--- src/rtl/uart_pkg.sv ---
// Shared definitions for the buffered UART transmitter: FSM state encoding,
// bit-period computation and the even-parity helper.
package uart_pkg;

  typedef enum logic [2:0] {
    IDLE   = 3'd0,
    START  = 3'd1,
    DATA   = 3'd2,
    PARITY = 3'd3,
    STOP   = 3'd4
  } tx_state_t;

  // Clock cycles per serial bit (integer division, remainder dropped).
  function automatic int unsigned calc_bit_cyc(input int unsigned clk_freq,
                                               input int unsigned baud);
    return clk_freq / baud;
  endfunction

  // Even parity: XOR of all data bits.
  function automatic logic even_parity(input logic [7:0] data);
    return ^data;
  endfunction

endpackage

--- src/rtl/uart_tx_buf_fifo.sv ---
// sync_fifo: single-clock FIFO with an extra pointer bit to tell full from
// empty. A write while full is ignored; a read while empty is ignored.
// rd_data shows the head entry whenever the FIFO is non-empty.
module sync_fifo #(
  parameter int WIDTH = 8,
  parameter int DEPTH = 16
) (
  input  logic             clk,
  input  logic             rst_n,
  input  logic             wr_en,
  input  logic [WIDTH-1:0] wr_data,
  input  logic             rd_en,
  output logic [WIDTH-1:0] rd_data,
  output logic             full,
  output logic             empty
);

  localparam int AW = $clog2(DEPTH);

  logic [WIDTH-1:0] mem [DEPTH];
  logic [AW:0]      wr_ptr_r;
  logic [AW:0]      rd_ptr_r;
  logic             do_wr_s;
  logic             do_rd_s;

  assign full    = (wr_ptr_r[AW] != rd_ptr_r[AW]) &&
                   (wr_ptr_r[AW-1:0] == rd_ptr_r[AW-1:0]);
  assign empty   = (wr_ptr_r == rd_ptr_r);
  assign do_wr_s = wr_en && !full;
  assign do_rd_s = rd_en && !empty;
  assign rd_data = mem[rd_ptr_r[AW-1:0]];

  // Pointer update; the natural wrap of the AW+1 bit pointers gives modulo DEPTH.
  always_ff @(posedge clk or negedge rst_n) begin
    if (!rst_n) begin
      wr_ptr_r <= '0;
      rd_ptr_r <= '0;
    end else begin
      if (do_wr_s) wr_ptr_r <= wr_ptr_r + {{AW{1'b0}}, 1'b1};
      if (do_rd_s) rd_ptr_r <= rd_ptr_r + {{AW{1'b0}}, 1'b1};
    end
  end

  // Storage array; contents need no reset because the pointers gate visibility.
  always_ff @(posedge clk) begin
    if (do_wr_s) mem[wr_ptr_r[AW-1:0]] <= wr_data;
  end

endmodule

--- src/rtl/uart_tx_buf.sv ---
// uart_tx_buf: byte FIFO in front of an 8N1 UART transmitter.
// Optional feature: define UART_TX_PARITY_EN to insert an even-parity bit
// between the data bits and the stop bit (8E1, 11-bit frame).
module uart_tx_buf
  import uart_pkg::*;
#(
  parameter int unsigned CLK_FREQ   = 32'd50_000_000,
  parameter int unsigned BAUD       = 32'd9600,
  parameter int unsigned FIFO_DEPTH = 32'd16
) (
  input  logic       sclk,
  input  logic       rst_n,
  input  logic       tx_flag,
  input  logic [7:0] tx_data,
  output logic       tx,
  output logic       busy,
  output logic       fifo_full,
  output logic       overflow
);

  localparam int unsigned BIT_CYC = calc_bit_cyc(CLK_FREQ, BAUD);
  localparam int unsigned CW      = (BIT_CYC > 32'd1) ? $clog2(BIT_CYC) : 32'd1;
  localparam logic [CW-1:0] RELOAD  = CW'(BIT_CYC - 32'd1);
  localparam logic [CW-1:0] CNT_ONE = CW'(32'd1);

  tx_state_t   state_r, state_nxt;
  logic [CW-1:0] cnt_r, cnt_nxt;
  logic [2:0]  bit_idx_r, idx_nxt;
  logic [7:0]  shift_r, shift_nxt;
  logic        tx_r, tx_nxt;
  logic        busy_r;
  logic        overflow_r;
  logic        pop_s;
  logic        bit_done_s;
  logic        full_s;
  logic        empty_s;
  logic [7:0]  rd_data_s;

  sync_fifo #(
    .WIDTH (8),
    .DEPTH (FIFO_DEPTH)
  ) u_fifo (
    .clk     (sclk),
    .rst_n   (rst_n),
    .wr_en   (tx_flag),
    .wr_data (tx_data),
    .rd_en   (pop_s),
    .rd_data (rd_data_s),
    .full    (full_s),
    .empty   (empty_s)
  );

  assign bit_done_s = (cnt_r == '0);
  assign tx         = tx_r;
  assign busy       = busy_r;
  assign fifo_full  = full_s;
  assign overflow   = overflow_r;

  // Next-state, bit counter, bit index and FIFO pop decisions.
  always_comb begin
    state_nxt = state_r;
    cnt_nxt   = cnt_r;
    idx_nxt   = bit_idx_r;
    shift_nxt = shift_r;
    pop_s     = 1'b0;
    case (state_r)
      IDLE: begin
        if (!empty_s) begin
          pop_s     = 1'b1;
          shift_nxt = rd_data_s;
          cnt_nxt   = RELOAD;
          state_nxt = START;
        end else begin
          cnt_nxt = '0;
        end
      end
      START: begin
        if (bit_done_s) begin
          cnt_nxt   = RELOAD;
          idx_nxt   = 3'd0;
          state_nxt = DATA;
        end else begin
          cnt_nxt = cnt_r - CNT_ONE;
        end
      end
      DATA: begin
        if (bit_done_s) begin
          cnt_nxt = RELOAD;
          if (bit_idx_r == 3'd7) begin
`ifdef UART_TX_PARITY_EN
            state_nxt = PARITY;
`else
            state_nxt = STOP;
`endif
          end else begin
            idx_nxt = bit_idx_r + 3'd1;
          end
        end else begin
          cnt_nxt = cnt_r - CNT_ONE;
        end
      end
`ifdef UART_TX_PARITY_EN
      PARITY: begin
        if (bit_done_s) begin
          cnt_nxt   = RELOAD;
          state_nxt = STOP;
        end else begin
          cnt_nxt = cnt_r - CNT_ONE;
        end
      end
`endif
      STOP: begin
        if (bit_done_s) begin
          if (!empty_s) begin
            // Chain the next frame straight from the stop bit, no idle gap.
            pop_s     = 1'b1;
            shift_nxt = rd_data_s;
            cnt_nxt   = RELOAD;
            state_nxt = START;
          end else begin
            cnt_nxt   = '0;
            state_nxt = IDLE;
          end
        end else begin
          cnt_nxt = cnt_r - CNT_ONE;
        end
      end
      default: begin
        cnt_nxt   = '0;
        state_nxt = IDLE;
      end
    endcase
  end

  // Line level for the current state; registered below so tx never glitches.
  always_comb begin
    tx_nxt = 1'b1;
    case (state_r)
      IDLE:  tx_nxt = 1'b1;
      START: tx_nxt = 1'b0;
      DATA:  tx_nxt = shift_r[bit_idx_r];
`ifdef UART_TX_PARITY_EN
      PARITY: tx_nxt = even_parity(shift_r);
`endif
      STOP:  tx_nxt = 1'b1;
      default: tx_nxt = 1'b1;
    endcase
  end

  // FSM registers and registered outputs; reset aborts any frame at once.
  always_ff @(posedge sclk or negedge rst_n) begin
    if (!rst_n) begin
      state_r    <= IDLE;
      cnt_r      <= '0;
      bit_idx_r  <= 3'd0;
      shift_r    <= 8'd0;
      tx_r       <= 1'b1;
      busy_r     <= 1'b0;
      overflow_r <= 1'b0;
    end else begin
      state_r   <= state_nxt;
      cnt_r     <= cnt_nxt;
      bit_idx_r <= idx_nxt;
      shift_r   <= shift_nxt;
      tx_r      <= tx_nxt;
      busy_r    <= (state_r != IDLE) || !empty_s;
      if (tx_flag && full_s) overflow_r <= 1'b1;
    end
  end

endmodule

--- config.mk ---
export PLATFORM = asap7
export DESIGN_NAME = uart_tx_buf
export DESIGN_NICKNAME = d
export VERILOG_FILES = /design/src/rtl/uart_pkg.sv /design/src/rtl/uart_tx_buf_fifo.sv /design/src/rtl/uart_tx_buf.sv
export SDC_FILE = /design/constraint.sdc
export NUM_CORES = 1
export LEC_CHECK = 0
export ABC_AREA = 1
export BUFFER_PORTS_ARGS = -buffer_cell BUFx2_ASAP7_75t_R
export CAP_MARGIN = 20
export CORE_UTILIZATION = 40
export CORNER = WC
export DETAILED_ROUTE_END_ITERATION = 6
export PLACE_DENSITY_LB_ADDON = 0.08
export SLEW_MARGIN = 20
export SYNTH_ARGS = -nofsm -noshare
export SYNTH_HDL_FRONTEND = slang
export SYNTH_SLANG_ARGS = --single-unit
--- constraint.sdc ---
# times in ps, capacitances in fF
create_clock -name sclk -period 540 [get_ports sclk]
set_input_delay 27 -clock sclk [delete_from_list [all_inputs] [get_ports sclk]]
set_output_delay 27 -clock sclk [all_outputs]
set_load 2 [all_outputs]
Word-level counts from Yosys, hierarchy flattened
Memories as Yosys holds them, arrays and structs flattened.
Index checks and enable logic that the tools add are counted.
{"block": "classes", "eq_ne": 13, "order_cmp": 1, "reduce_logical": 16, "n_mux": 26, "add_sub_neg": 4}
{"operator": "$mux 13", "count": 3}
{"operator": "$pmux 13 s3", "count": 1}
{"operator": "$mux 3", "count": 8}
{"operator": "$mux 8", "count": 2}
{"operator": "$pmux 8 s2", "count": 1}
{"operator": "$logic_not 13->1", "count": 1}
{"operator": "$sub 13x1->13 const B", "count": 1}
{"operator": "$ne 2x2->1 const B", "count": 6}
{"operator": "$pmux 3 s4", "count": 1}
{"operator": "$add 5x1->5 const B", "count": 2}
{"operator": "$eq 3x3->1 const B", "count": 2}
{"operator": "$mux 1", "count": 6}
{"operator": "$pmux 3 s2", "count": 1}
{"operator": "$eq 5x5->1", "count": 1}
{"operator": "$reduce_and 5->1", "count": 1}
{"operator": "$eq 4x4->1", "count": 1}
{"operator": "$logic_and 1x1->1", "count": 4}
{"operator": "$lt 3x4->1 const B", "count": 1}
{"operator": "$pmux 1 s2", "count": 2}
{"operator": "$reduce_and 4->1", "count": 1}
{"operator": "$reduce_bool 2->1", "count": 2}
{"operator": "$add 3x1->3 const B", "count": 1}
{"operator": "$bmux 1 s3", "count": 1}
{"operator": "$eq 3x1->1 const B", "count": 1}
{"operator": "other kinds (8)", "count": 9}
{"block": "word_totals", "ff_bits": 40, "in_bits": 11, "word_cells": 70, "ramBits": 128, "memories": 1, "output_inout_bits": 4}
{"name": "u_fifo.mem", "depth": 16, "word_bits": 8, "rd": 1, "rd_ports_with_merged_regs": 0, "write_ports": 1, "line": "uart_tx_buf_fifo.sv:20", "rtl": "logic [WIDTH-1:0] mem [DEPTH];"}

Logic depth before layout (Yosys ltp)
Gate-level depths: netlist (run 1).
{"block": "logic_depth", "word_depth": 6, "ltp_mapped": 10, "mapped_depth_nobuf": 8}

Hierarchy
A second synthesis (run 1) with hierarchy kept.
{"block": "hier_totals", "hier_cells": 1209, "area_unflattened_um2": 158.645}
{"module": "sync_fifo", "area_each_um2": 133.392, "seq_area_each_um2": 41.116, "instances": 1, "cells_per_inst": 1035}
{"module": "uart_tx_buf", "area_each_um2": 25.253, "seq_area_each_um2": 11.372, "instances": 1, "cells_per_inst": 174}

Worst setup path before layout (run 1)
No wires, ideal clock.
{"block": "synth_path", "path_kind": "register -> register", "startpoint": "register u_fifo.wr_ptr_r[1]", "endpoint": "memory u_fifo.mem[3][4]", "t_required_ps": 510.0, "stages_incl_launch_ff": 11, "t_arrival_ps": 431.9, "path_slack_ps": 78.1, "setup_ps": 30.0, "path_cell_list": "DFFASRHQNx1 BUFx6f XOR2x2 NOR2x2 NAND2x2 OAI21x1 BUFx6f NOR2x2 BUFx12f NAND3x2 NAND2x2"}
{"block": "synth_between", "elab_chain_len": 6}
{"element": "start, declared", "line": "uart_tx_buf_fifo.sv:21", "rtl": "logic [AW:0] wr_ptr_r;"}
{"element": "start signal, assigned", "line": "uart_tx_buf_fifo.sv:39", "rtl": "if (do_wr_s) wr_ptr_r <= wr_ptr_r + {{AW{1'b0}}, 1'b1};"}
{"element": "$eq 4x4->1", "line": "uart_tx_buf_fifo.sv:27", "rtl": "(wr_ptr_r[AW-1:0] == rd_ptr_r[AW-1:0]);"}
{"element": "$logic_and 1x1->1", "line": "uart_tx_buf_fifo.sv:26", "rtl": "assign full = (wr_ptr_r[AW] != rd_ptr_r[AW]) &&"}
{"element": "$logic_not 1->1", "line": "uart_tx_buf_fifo.sv:29", "rtl": "assign do_wr_s = wr_en && !full;"}
{"element": "$logic_and 1x1->1", "line": "uart_tx_buf_fifo.sv:29"}
{"element": "$mux 1", "line": "uart_tx_buf_fifo.sv:46", "rtl": "if (do_wr_s) mem[wr_ptr_r[AW-1:0]] <= wr_data;"}
{"element": "$mux 1 (implied by the code)", "line": "uart_tx_buf_fifo.sv:46"}
{"element": "end, declared", "line": "uart_tx_buf_fifo.sv:20"}
Parallel ways exist; a longest one is shown, timed or not.

Final worst setup path (run 1)
{"block": "layout_path", "startpoint": "register u_fifo.rd_ptr_r[0]", "endpoint": "register shift_r[1]"}
{"block": "layout_between", "elab_chain_len": 4, "word_cells_on_any_way": 5, "classes_between": "1 x eq/ne; 3 x mux; 1 x memory"}
{"element": "start, declared", "line": "uart_tx_buf_fifo.sv:22", "rtl": "logic [AW:0] rd_ptr_r;"}
{"element": "start signal, assigned", "line": "uart_tx_buf_fifo.sv:40", "rtl": "if (do_rd_s) rd_ptr_r <= rd_ptr_r + {{AW{1'b0}}, 1'b1};"}
{"element": "$mem_v2 16x8 or $eq 5x5->1 (tied branches)"}
{"element": "$mux 8 *", "line": "uart_tx_buf.sv:68, uart_tx_buf.sv:114"}
{"element": "$mux 8", "line": "uart_tx_buf.sv:113", "rtl": "if (bit_done_s) begin"}
{"element": "$pmux 8 s2 *", "line": "uart_tx_buf.sv:66", "rtl": "case (state_r)"}
{"element": "end signal, assigned", "line": "uart_tx_buf.sv:164", "rtl": "shift_r <= shift_nxt;"}
{"element": "end, declared", "line": "uart_tx_buf.sv:29", "rtl": "logic [7:0] shift_r, shift_nxt;"}
Mark *: on every way between the ends. The rest lies on a longest branch, timed or not. The select of a mux whose other input is x is not followed.
A chain may end at the register's enable or synchronous reset.

==> results of run 1 <==
-- layout make-up --
cell class              instances  area share, %
multi-input cells             769           52.9
repair buffers                 91           4.72
clock buffers                  26           2.77
flip-flops and latches        168           31.4
well taps                     146           2.55
clock inverters                 5          0.235
inverters                     163           4.35
tie cells                      40           1.05
-- metal layers --
| layer | up-vias | GRT usage (%) |
|---|---|---|
| M1 | 3898 | - |
| M2 | 5890 | 23.8 |
| M3 | 333 | 18.8 |
| M4 | 28 | 1.37 |
| M5 | 0 | 1.63 |
| M6 | 0 | 0 |
| M7 | - | 0 |
-- flip-flops by register name (all words and copies together), names as in the netlist --
signal	flops
u_fifo.mem	128
cnt_r	13
shift_r	8
u_fifo.rd_ptr_r	5
u_fifo.wr_ptr_r	5
bit_idx_r	3
state_r	3
busy	1
overflow	1
tx	1
-- synthesized netlist by cell type (all sizes together) --
library cell	count
NAND2	197
OAI22	3
AND4	1
AOI21	50
INV	163
OR3	24
OA22	2
AND2	6
NAND3	104
OA21	46
AND3	5
DFFHQN	128
XOR2	12
NOR2	56
BUF	91
DFFASRHQN	40
AOI22	8
OAI21	156
AO31	1
TIEHI	1
XNOR2	11
AO21	86
AO221	1
-- where the power goes --
part / leakage (nW) / switching [mW] / internal, mW / total [mW]
Sequential: 475 / 0.0523 / 0.477 / 0.530
Combinational: 1220 / 0.395 / 0.211 / 0.607
Clock: 98.7 / 0.110 / 0.138 / 0.248
-- cell families (layout without fill, tap and decap cells) --
logic type	count (synthesis)	after routing	share of synthesized area, %
AO/OA/AOI/OAI	353	353	24.6
XOR/XNOR	23	23	2.37
buffers and inverters	254	285	9.98
flip-flops	168	168	33.5
other	1	40	0.0279
AND/OR/NAND/NOR	393	393	29.5
-- what timing repair did --
action	CTS	global route
endpoints found under the hold margin	83	0
hold buffers	19	0
resized for setup	0	3
pin swaps	1	0
setup endpoints to repair	4	11
setup buffers	3	0
-- tightest hold or removal path: stages --
cell   delay [ps]
BUFx2          19
BUFx2          22
BUFx2          22
BUFx2          28
BUFx2          58
-- worst max-delay path by stage --
stage / start / end / slack, ps / cells past startpoint
6_report: u_fifo.rd_ptr_r[0]$_DFFE_PN0P_ / shift_r[1]$_DFFE_PN0P_ / 20 / 8
5_1_grt: u_fifo.rd_ptr_r[0]$_DFFE_PN0P_ / shift_r[1]$_DFFE_PN0P_ / 2 / 8
4_1_cts: u_fifo.rd_ptr_r[0]$_DFFE_PN0P_ / shift_r[6]$_DFFE_PN0P_ / 13 / 7
3_5_place_dp: u_fifo.rd_ptr_r[2]$_DFFE_PN0P_ / u_fifo.mem[3][7]$_DFFE_PP_ / 3 / 8
3_3_place_gp: u_fifo.rd_ptr_r[2]$_DFFE_PN0P_ / u_fifo.mem[3][1]$_DFFE_PP_ / 13 / 8
2_1_floorplan: u_fifo.wr_ptr_r[1]$_DFFE_PN0P_ / u_fifo.mem[3][4]$_DFFE_PP_ / 78 / 10
==> results.toml, run 1 <==
[clock_tree]
clockBufferDepth = 2
cts_buffers = 17
cts_tree = "done"
h-tree-depth = 4
clock-sinks = 168
insertion_delay_ps = 128
clkTransAtPathRegs_ps = 25
cts_root_buf = "BUFx4"

[timing]
tightest_slew_ps = 208
maxSlewHeadroom_pct = 35.1
whs_ps = 3.45
worst_slack_ps = 20.0
finClkSkew_ps = 7.55
finalHoldViolCount = 0
period_needed_ps = 520
finalSetupViolCount = 0
slew_violations = 0
max_freq_mhz = 1920
setup_tns_ps = 0
period_share_pct = 96.3
rsz0062_at_grt = "false"

[global_route]
grt_pass1_wl_um = 5470
overflow = 0
grt_usage_pct = 9.39
grt_max_degree = 45
first_global_vias = 9224

[setup_path]
cp_cell_sequence = "BUFx5, INVx3, BUFx5, OA21x2, AOI21x1, AOI21x1, AOI22x1, OAI21x1"
cp_data_required_time_ps = 631
critPathMaxFanout = 44
crit_type = "flip-flop to flip-flop"
crit_arrival_ps = 611
crit_buf_inv = 3
r2r_cells = 8
crit_slowest_cell = "DFFASRHQNx1"
slowest_delay_ps = 110
start_kind = "flip-flop"
end_kind = "flip-flop"
rrSetupSlack_ps = 20
crit_family = "buffers and inverters"
r2r-start = "u_fifo.rd_ptr_r[0]$_DFFE_PN0P_"
r2r-end = "shift_r[1]$_DFFE_PN0P_"

[placed_design]
port_buffers = 14
gp_congestion = 0.576
dp_cells = 1355
dpl.hpwl_um = 2410
post-place-ws_ps = 3.03
placed_cell_area_um2 = 160

[routing]
antenna_left = 0
dr_wl_m3_um = 1770
dr_wl_m4_um = 145
wl_m2_um = 1620
routed_wl_um = 3570
wl_per_cell_um = 2.53
first_iter_violations = 140
num_vias = 10149
drc_errors = 0
highest_layer = "M5"
dr.pass1.iters = 4
via_per_inst = 7.21

[layout]
post-route-util_pct = 42.9
drive_above_1_share_pct = 21.2
seq_area_um2 = 52.5
area_growth_pct = 6.72
most-common-layout-cells = "OAI21x1, INVx1, NAND2x1, DFFHQNx1, NAND3x1"
finalInstanceArea_um2 = 167
multiInputGateArea_um2 = 88.5
layout_commonest_cell = "OAI21x1"
fillCellCount = 1956
fin_nets = 1261
antenna_cells = 0
layout.cells.non_filler = 1408

[floorplan]
rows = 73
chipWidth_um = 21.8
core_um2 = 390
dieArea_um2 = 475
io_pins = 15
die_h_um = 21.8
initial_core_util_pct = 40.2

[yosys]
synth.largest_area_cell = "DFFHQNx1"
ys_seq_elements = 168
netlist_instances = 1192
ys_types = 33
synth_warnings = 1
yosysSeqAreaShare_pct = 33.5
synth_area_per_cell_um2 = 0.131
netlist_top_cells_area = "DFFHQNx1, OAI21x1, DFFASRHQNx1"
syn-cell-area_um2 = 157
synth_top_cell_area_share_pct = 23.8

[job]
drv_cap = 0

[run_status]
outcome = "finished, final reports clean"

[pwr]
total_power_mw = 1.38
power.static_leakage_nw = 1800
vdd_drop_max_v = 0.00276
p_per_area_nw_per_um2 = 8280

[worst_hold_path]
min_path_type = "input port to asynchronous set/reset pin"
Note: power is estimated with default switching activity, not from simulation.
==> inputs of run 2 (changes only) <==
Settings changed: CAP_MARGIN 20 to 0, CORE_MARGIN set to 1.2.
Clock period 540 ps to 470 ps, I/O delays scaled along.
==> run 2 against run 1 <==
Flip-flop and latch count is the same; combinational power is 22% higher; sequential share of layout area shrank 1.0 points; setup slack lost 17 ps; wire length increased by 0.95%; global-route usage is 0.26 points lower; register-to-register slack got worse by 17 ps; clock-buffer cell count increased by 5; sequential power increased by 15%; die area rose by 3.7%; clock power grew 23%; first-iteration DRC count rose by 4.3%; largest cell class unchanged; largest power group unchanged; highest routed layer unchanged.
==> results.toml, run 2 (synthesis gave the netlist of run 1 again) <==
[layout]
seq_area_um2 = 52.5
drive_above_1_share_pct = 24.4
post-route-util_pct = 45.1
most-common-layout-cells = "OAI21x1, INVx1, NAND2x1, DFFHQNx1, BUFx2"
fin_nets = 1303
layout_commonest_cell = "OAI21x1"
antenna_cells = 0
area_growth_pct = 10.3
multiInputGateArea_um2 = 89.2
fillCellCount = 2030
largest_reg_flops = 128

[timing]
maxSlewHeadroom_pct = 31.4
max_freq_mhz = 2140
finalHoldViolCount = 0
slew_violations = 0
whs_ps = 9.00
rsz0062_at_grt = "true"
period_needed_ps = 467
finClkSkew_ps = 9.41
worst_slack_ps = 2.65
setup_tns_ps = 0
period_share_pct = 99.4
finalSetupViolCount = 0
tightest_slew_ps = 220

[routing]
dr_wl_m3_um = 1790
dr.pass1.iters = 4
num_vias = 10184
drc_errors = 0
routed_wl_um = 3600
first_iter_violations = 146
antenna_left = 0
highest_layer = "M5"
dr_wl_m4_um = 163
wl_per_cell_um = 2.49
wl_m2_um = 1610
via_per_inst = 7.03

[placed_design]
gp_congestion = 0.573
dpl.hpwl_um = 2560
post-place-ws_ps = -13.5
port_buffers = 14

[floorplan]
dieArea_um2 = 492
initial_core_util_pct = 40.9
core_um2 = 383
rows = 72
io_pins = 15
chipWidth_um = 22.2
die_h_um = 22.2

[clock_tree]
insertion_delay_ps = 130
h-tree-depth = 4
cts_root_buf = "BUFx4"
clockBufferDepth = 2
clkTransAtPathRegs_ps = 24
clock-sinks = 168
cts_buffers = 17
cts_tree = "done"

[global_route]
first_global_vias = 9298
overflow = 0
grt_usage_pct = 9.13
grt_max_degree = 45
grt_pass1_wl_um = 5440

[setup_path]
end_kind = "flip-flop"
crit_buf_inv = 2
start_kind = "flip-flop"
slowest_delay_ps = 114
cp_cell_sequence = "XOR2x2, NOR2x2, NAND2x2, OAI21x1, BUFx6f, NOR2x2, BUFx6f, NAND3x1, NAND2x1"
crit_slowest_cell = "DFFASRHQNx1"
cp_data_required_time_ps = 575
critPathMaxFanout = 7
crit_type = "flip-flop to flip-flop"
crit_arrival_ps = 572
crit_family = "simple AND/OR/NAND/NOR gates"

[worst_hold_path]
min_path_type = "input port to flip-flop"

[pwr]
p_per_area_nw_per_um2 = 9570
power.static_leakage_nw = 1940
vdd_drop_max_v = 0.00393

[job]
drv_cap = 0

[run_status]
outcome = "finished, final reports clean"
run 2: cell count changes in the layout (fill, tap and decap cells not counted), sizes merged:
| cell | change |
|---|---|
| INV | -5 |
| BUF | +47 |
run 2: worst paths after layout:
kind | start | endpoint | slack [ps] | cells after the start
worst max-delay path | u_fifo.rd_ptr_r[3]$_DFFE_PN0P_ | u_fifo.mem[3][0]$_DFFE_PP_ | 3 | 9
worst min-delay path | tx_data[7] | u_fifo.mem[7][7]$_DFFE_PP_ | 9 | 5
worst max register to register | u_fifo.rd_ptr_r[3]$_DFFE_PN0P_ | u_fifo.mem[3][0]$_DFFE_PP_ | 3 | 9
worst min register to register | u_fifo.mem[3][7]$_DFFE_PP_ | u_fifo.mem[3][7]$_DFFE_PP_ | 92 | 3
max in group asynchronous | rst_n | tx$_DFF_PN1_ | 332 | 5
min in group asynchronous | rst_n | cnt_r[0]$_DFF_PN0_ | 14 | 6
run 2: power by group:
part / leakage [nW] / switching [mW] / internal [mW]
sequential: 475 / 0.0607 / 0.548
combinational: 1350 / 0.469 / 0.268
clock: 108 / 0.123 / 0.181
total: 1940 / 0.653 / 0.997
run 2: metal layers:
| metal | GRT usage [%] | up-vias |
|---|---|---|
| M7 | 0 | - |
| M6 | 0 | 0 |
| M5 | 1.60 | 0 |
| M4 | 1.58 | 30 |
| M3 | 18.5 | 297 |
| M2 | 22.5 | 5879 |
| M1 | - | 3978 |
run 2: timing repair:
item                       4_1_cts  5_1_grt
gates resized for setup          4       21
setup buffers                    0        2
setup endpoints to repair       22      111
hold buffers                    24        0
hold endpoints to repair        90        0
pin swaps                        3        5
run 2: worst min-delay path, cell delays in order:
cell	delay, ps
BUFx2	23
BUFx2	26
BUFx2	40
NAND3x2	30
NAND2x1	13
run 2: area by class of cell:
class / count / area share (%)
Clock buffer: 31 / 3.14
Inverter: 163 / 4.22
Multi-Input combinational cell: 769 / 51.6
Sequential cell: 168 / 30.4
Tap cell: 144 / 2.43
Tie cell: 40 / 1.01
Timing Repair Buffer: 133 / 7.20
run 2: through the flow:
step / cell area (um^2) / power [mW] / instances
floorplan: 158 / 1.24 / 1231
global placement: 164 / 1.35 / 1391
detailed placement: 164 / 1.35 / 1391
CTS: 172 / 1.66 / 1446
global route: 173 / 1.72 / 1448
finish: 173 / 1.65 / 1448
==> inputs of run 3 (changes only) <==
Settings changed: CORE_UTILIZATION 40 to 55.
==> run 3 against run 2 <==
Die area down 25%; highest routed layer unchanged; first-iteration DRC count increased by 28%; flip-flop and latch count unchanged; largest power group unchanged.
==> results.toml, run 3 (synthesis gave the netlist of run 1 again) <==
[run_status]
outcome = "finished, final reports clean"

[clock_tree]
clockBufferDepth = 2
cts_root_buf = "BUFx4"
clock-sinks = 168
cts_tree = "done"
clkTransAtPathRegs_ps = 27
h-tree-depth = 4
cts_buffers = 17
insertion_delay_ps = 126

[floorplan]
chipWidth_um = 19.3
dieArea_um2 = 372
initial_core_util_pct = 56.6
die_h_um = 19.3
io_pins = 15
rows = 61
core_um2 = 277

[setup_path]
start_kind = "flip-flop"
crit_type = "flip-flop to flip-flop"
critPathMaxFanout = 9
crit_family = "buffers and inverters"
crit_buf_inv = 2
cp_data_required_time_ps = 571
end_kind = "flip-flop"
slowest_delay_ps = 113
critPathLaunch = "u_fifo.rd_ptr_r[1]$_DFFE_PN0P_"
r2r-start = "u_fifo.rd_ptr_r[1]$_DFFE_PN0P_"
crit_slowest_cell = "DFFASRHQNx1"
crit_arrival_ps = 562
cp_cell_sequence = "XNOR2x2, NAND2x1, NOR2x1, AOI21x1, BUFx6f, NAND2x1, BUFx2, OAI21x1, NAND2x1"
cpMostUsedCell = "NAND2x1"

[layout]
drive_above_1_share_pct = 23.6
finalInstanceArea_um2 = 171
layout_commonest_cell = "OAI21x1"
fillCellCount = 1462
most-common-layout-cells = "OAI21x1, INVx1, NAND2x1, DFFHQNx1, NAND3x1"
fin_nets = 1299
antenna_cells = 0
area_growth_pct = 8.89
largest_reg_flops = 128
post-route-util_pct = 61.7

[timing]
period_share_pct = 98.1
setup_tns_ps = 0
max_freq_mhz = 2170
maxSlewHeadroom_pct = 33.8
finalHoldViolCount = 0
whs_ps = 2.84
finClkSkew_ps = 10.4
slew_violations = 0
finalSetupViolCount = 0
rsz0062_at_grt = "true"
tightest_slew_ps = 212
period_needed_ps = 461

[routing]
dr.pass1.iters = 4
via_per_inst = 7.23
num_vias = 10287
first_iter_violations = 187
drc_errors = 0
antenna_left = 0
routed_wl_um = 3320
wl_per_cell_um = 2.33

[global_route]
grt_usage_pct = 11.0
grt_max_degree = 53
grt_use_m2_pct = 26.8
overflow = 0
use_m4_pct = 2.51
first_global_vias = 9008
grt_pass1_wl_um = 5040
grt-busiest-layer = "M2"
m3_usage_pct = 22.6

[job]
drv_cap = 0

[pwr]
vdd_drop_max_v = 0.00375
clockPowerShare_pct = 18.3
total_power_mw = 1.63
swShare_pct = 39.8
p_seq_share_pct = 37.5
power.static_leakage_nw = 1900
p_per_area_nw_per_um2 = 9560
internal-power_mw = 0.980
combPwrFrac_pct = 44.2
p_sw_mw = 0.648

[placed_design]
dpl.hpwl_um = 2410
placed_cell_area_um2 = 163
gp_congestion = 0.578
port_buffers = 14

[worst_hold_path]
hold_start = "tx_data[4]"
min_path_type = "input port to flip-flop"
[run 3: power groups by stage]
stage | Sequential [mW] | Clock (mW) | Combinational (mW)
3_3_place_gp | 0.622 | 0 | 0.707
6_report | 0.611 | 0.299 | 0.721
2_1_floorplan | 0.609 | 0 | 0.633
4_1_cts | 0.611 | 0.301 | 0.718
3_5_place_dp | 0.622 | 0 | 0.711
5_1_grt | 0.618 | 0.311 | 0.755
[run 3: timing repair]
| action | in CTS | in global routing |
|---|---|---|
| gates resized for setup | 5 | 10 |
| hold buffers | 19 | 0 |
| pin swaps | 1 | 2 |
| endpoints found under the setup margin | 2 | 39 |
| endpoints found under the hold margin | 60 | 0 |
| setup buffers | 2 | 0 |
[run 3: stage by stage]
stage / setup WS [ps] / instances
2_1_floorplan: 8.14 / 1231
3_3_place_gp: -5.06 / 1370
3_5_place_dp: -2.81 / 1370
4_1_cts: -1.91 / 1422
5_1_grt: -0.687 / 1422
6_report: 9.12 / 1422
[run 3: worst reg2reg max path, stage by stage, from the launching register on]
cell and delay (ps):
DFFASRHQNx1 113, XNOR2x2 56, NAND2x1 15, NOR2x1 20, AOI21x1 30, BUFx6f 43, NAND2x1 35, BUFx2 72
OAI21x1 32, NAND2x1 23
[run 3: per-layer routing]
layer	vias to the layer above	wire [um]
M1	3975	-
M6	0	0
M4	47	284
M7	-	0
M3	472	1650
M5	0	53
M2	5793	1330
[run 3: final timing paths]
path                                                     to  slack (ps)  cells past startpoint
worst min register to register   u_fifo.mem[3][7]$_DFFE_PP_          92                      3
worst max-delay path             u_fifo.mem[9][5]$_DFFE_PP_           9                      9
max in group asynchronous                      tx$_DFF_PN1_         350                      5
worst max register to register   u_fifo.mem[9][5]$_DFFE_PP_           9                      9
min in group asynchronous                cnt_r[6]$_DFF_PN0_          22                      5
worst min-delay path            u_fifo.mem[12][4]$_DFFE_PP_           3                      5
[run 3: layout make-up]
type | instances | area (um^2) | share of cell area, %
Clock inverter | 8 | 0.714 | 0.419
Timing Repair Buffer | 129 | 11.6 | 6.78
Tap cell | 122 | 3.56 | 2.09
Sequential cell | 168 | 52.5 | 30.8
Tie cell | 40 | 1.75 | 1.03
Inverter | 163 | 7.29 | 4.27
Clock buffer | 23 | 4.67 | 2.74
Multi-Input combinational cell | 769 | 88.6 | 51.9
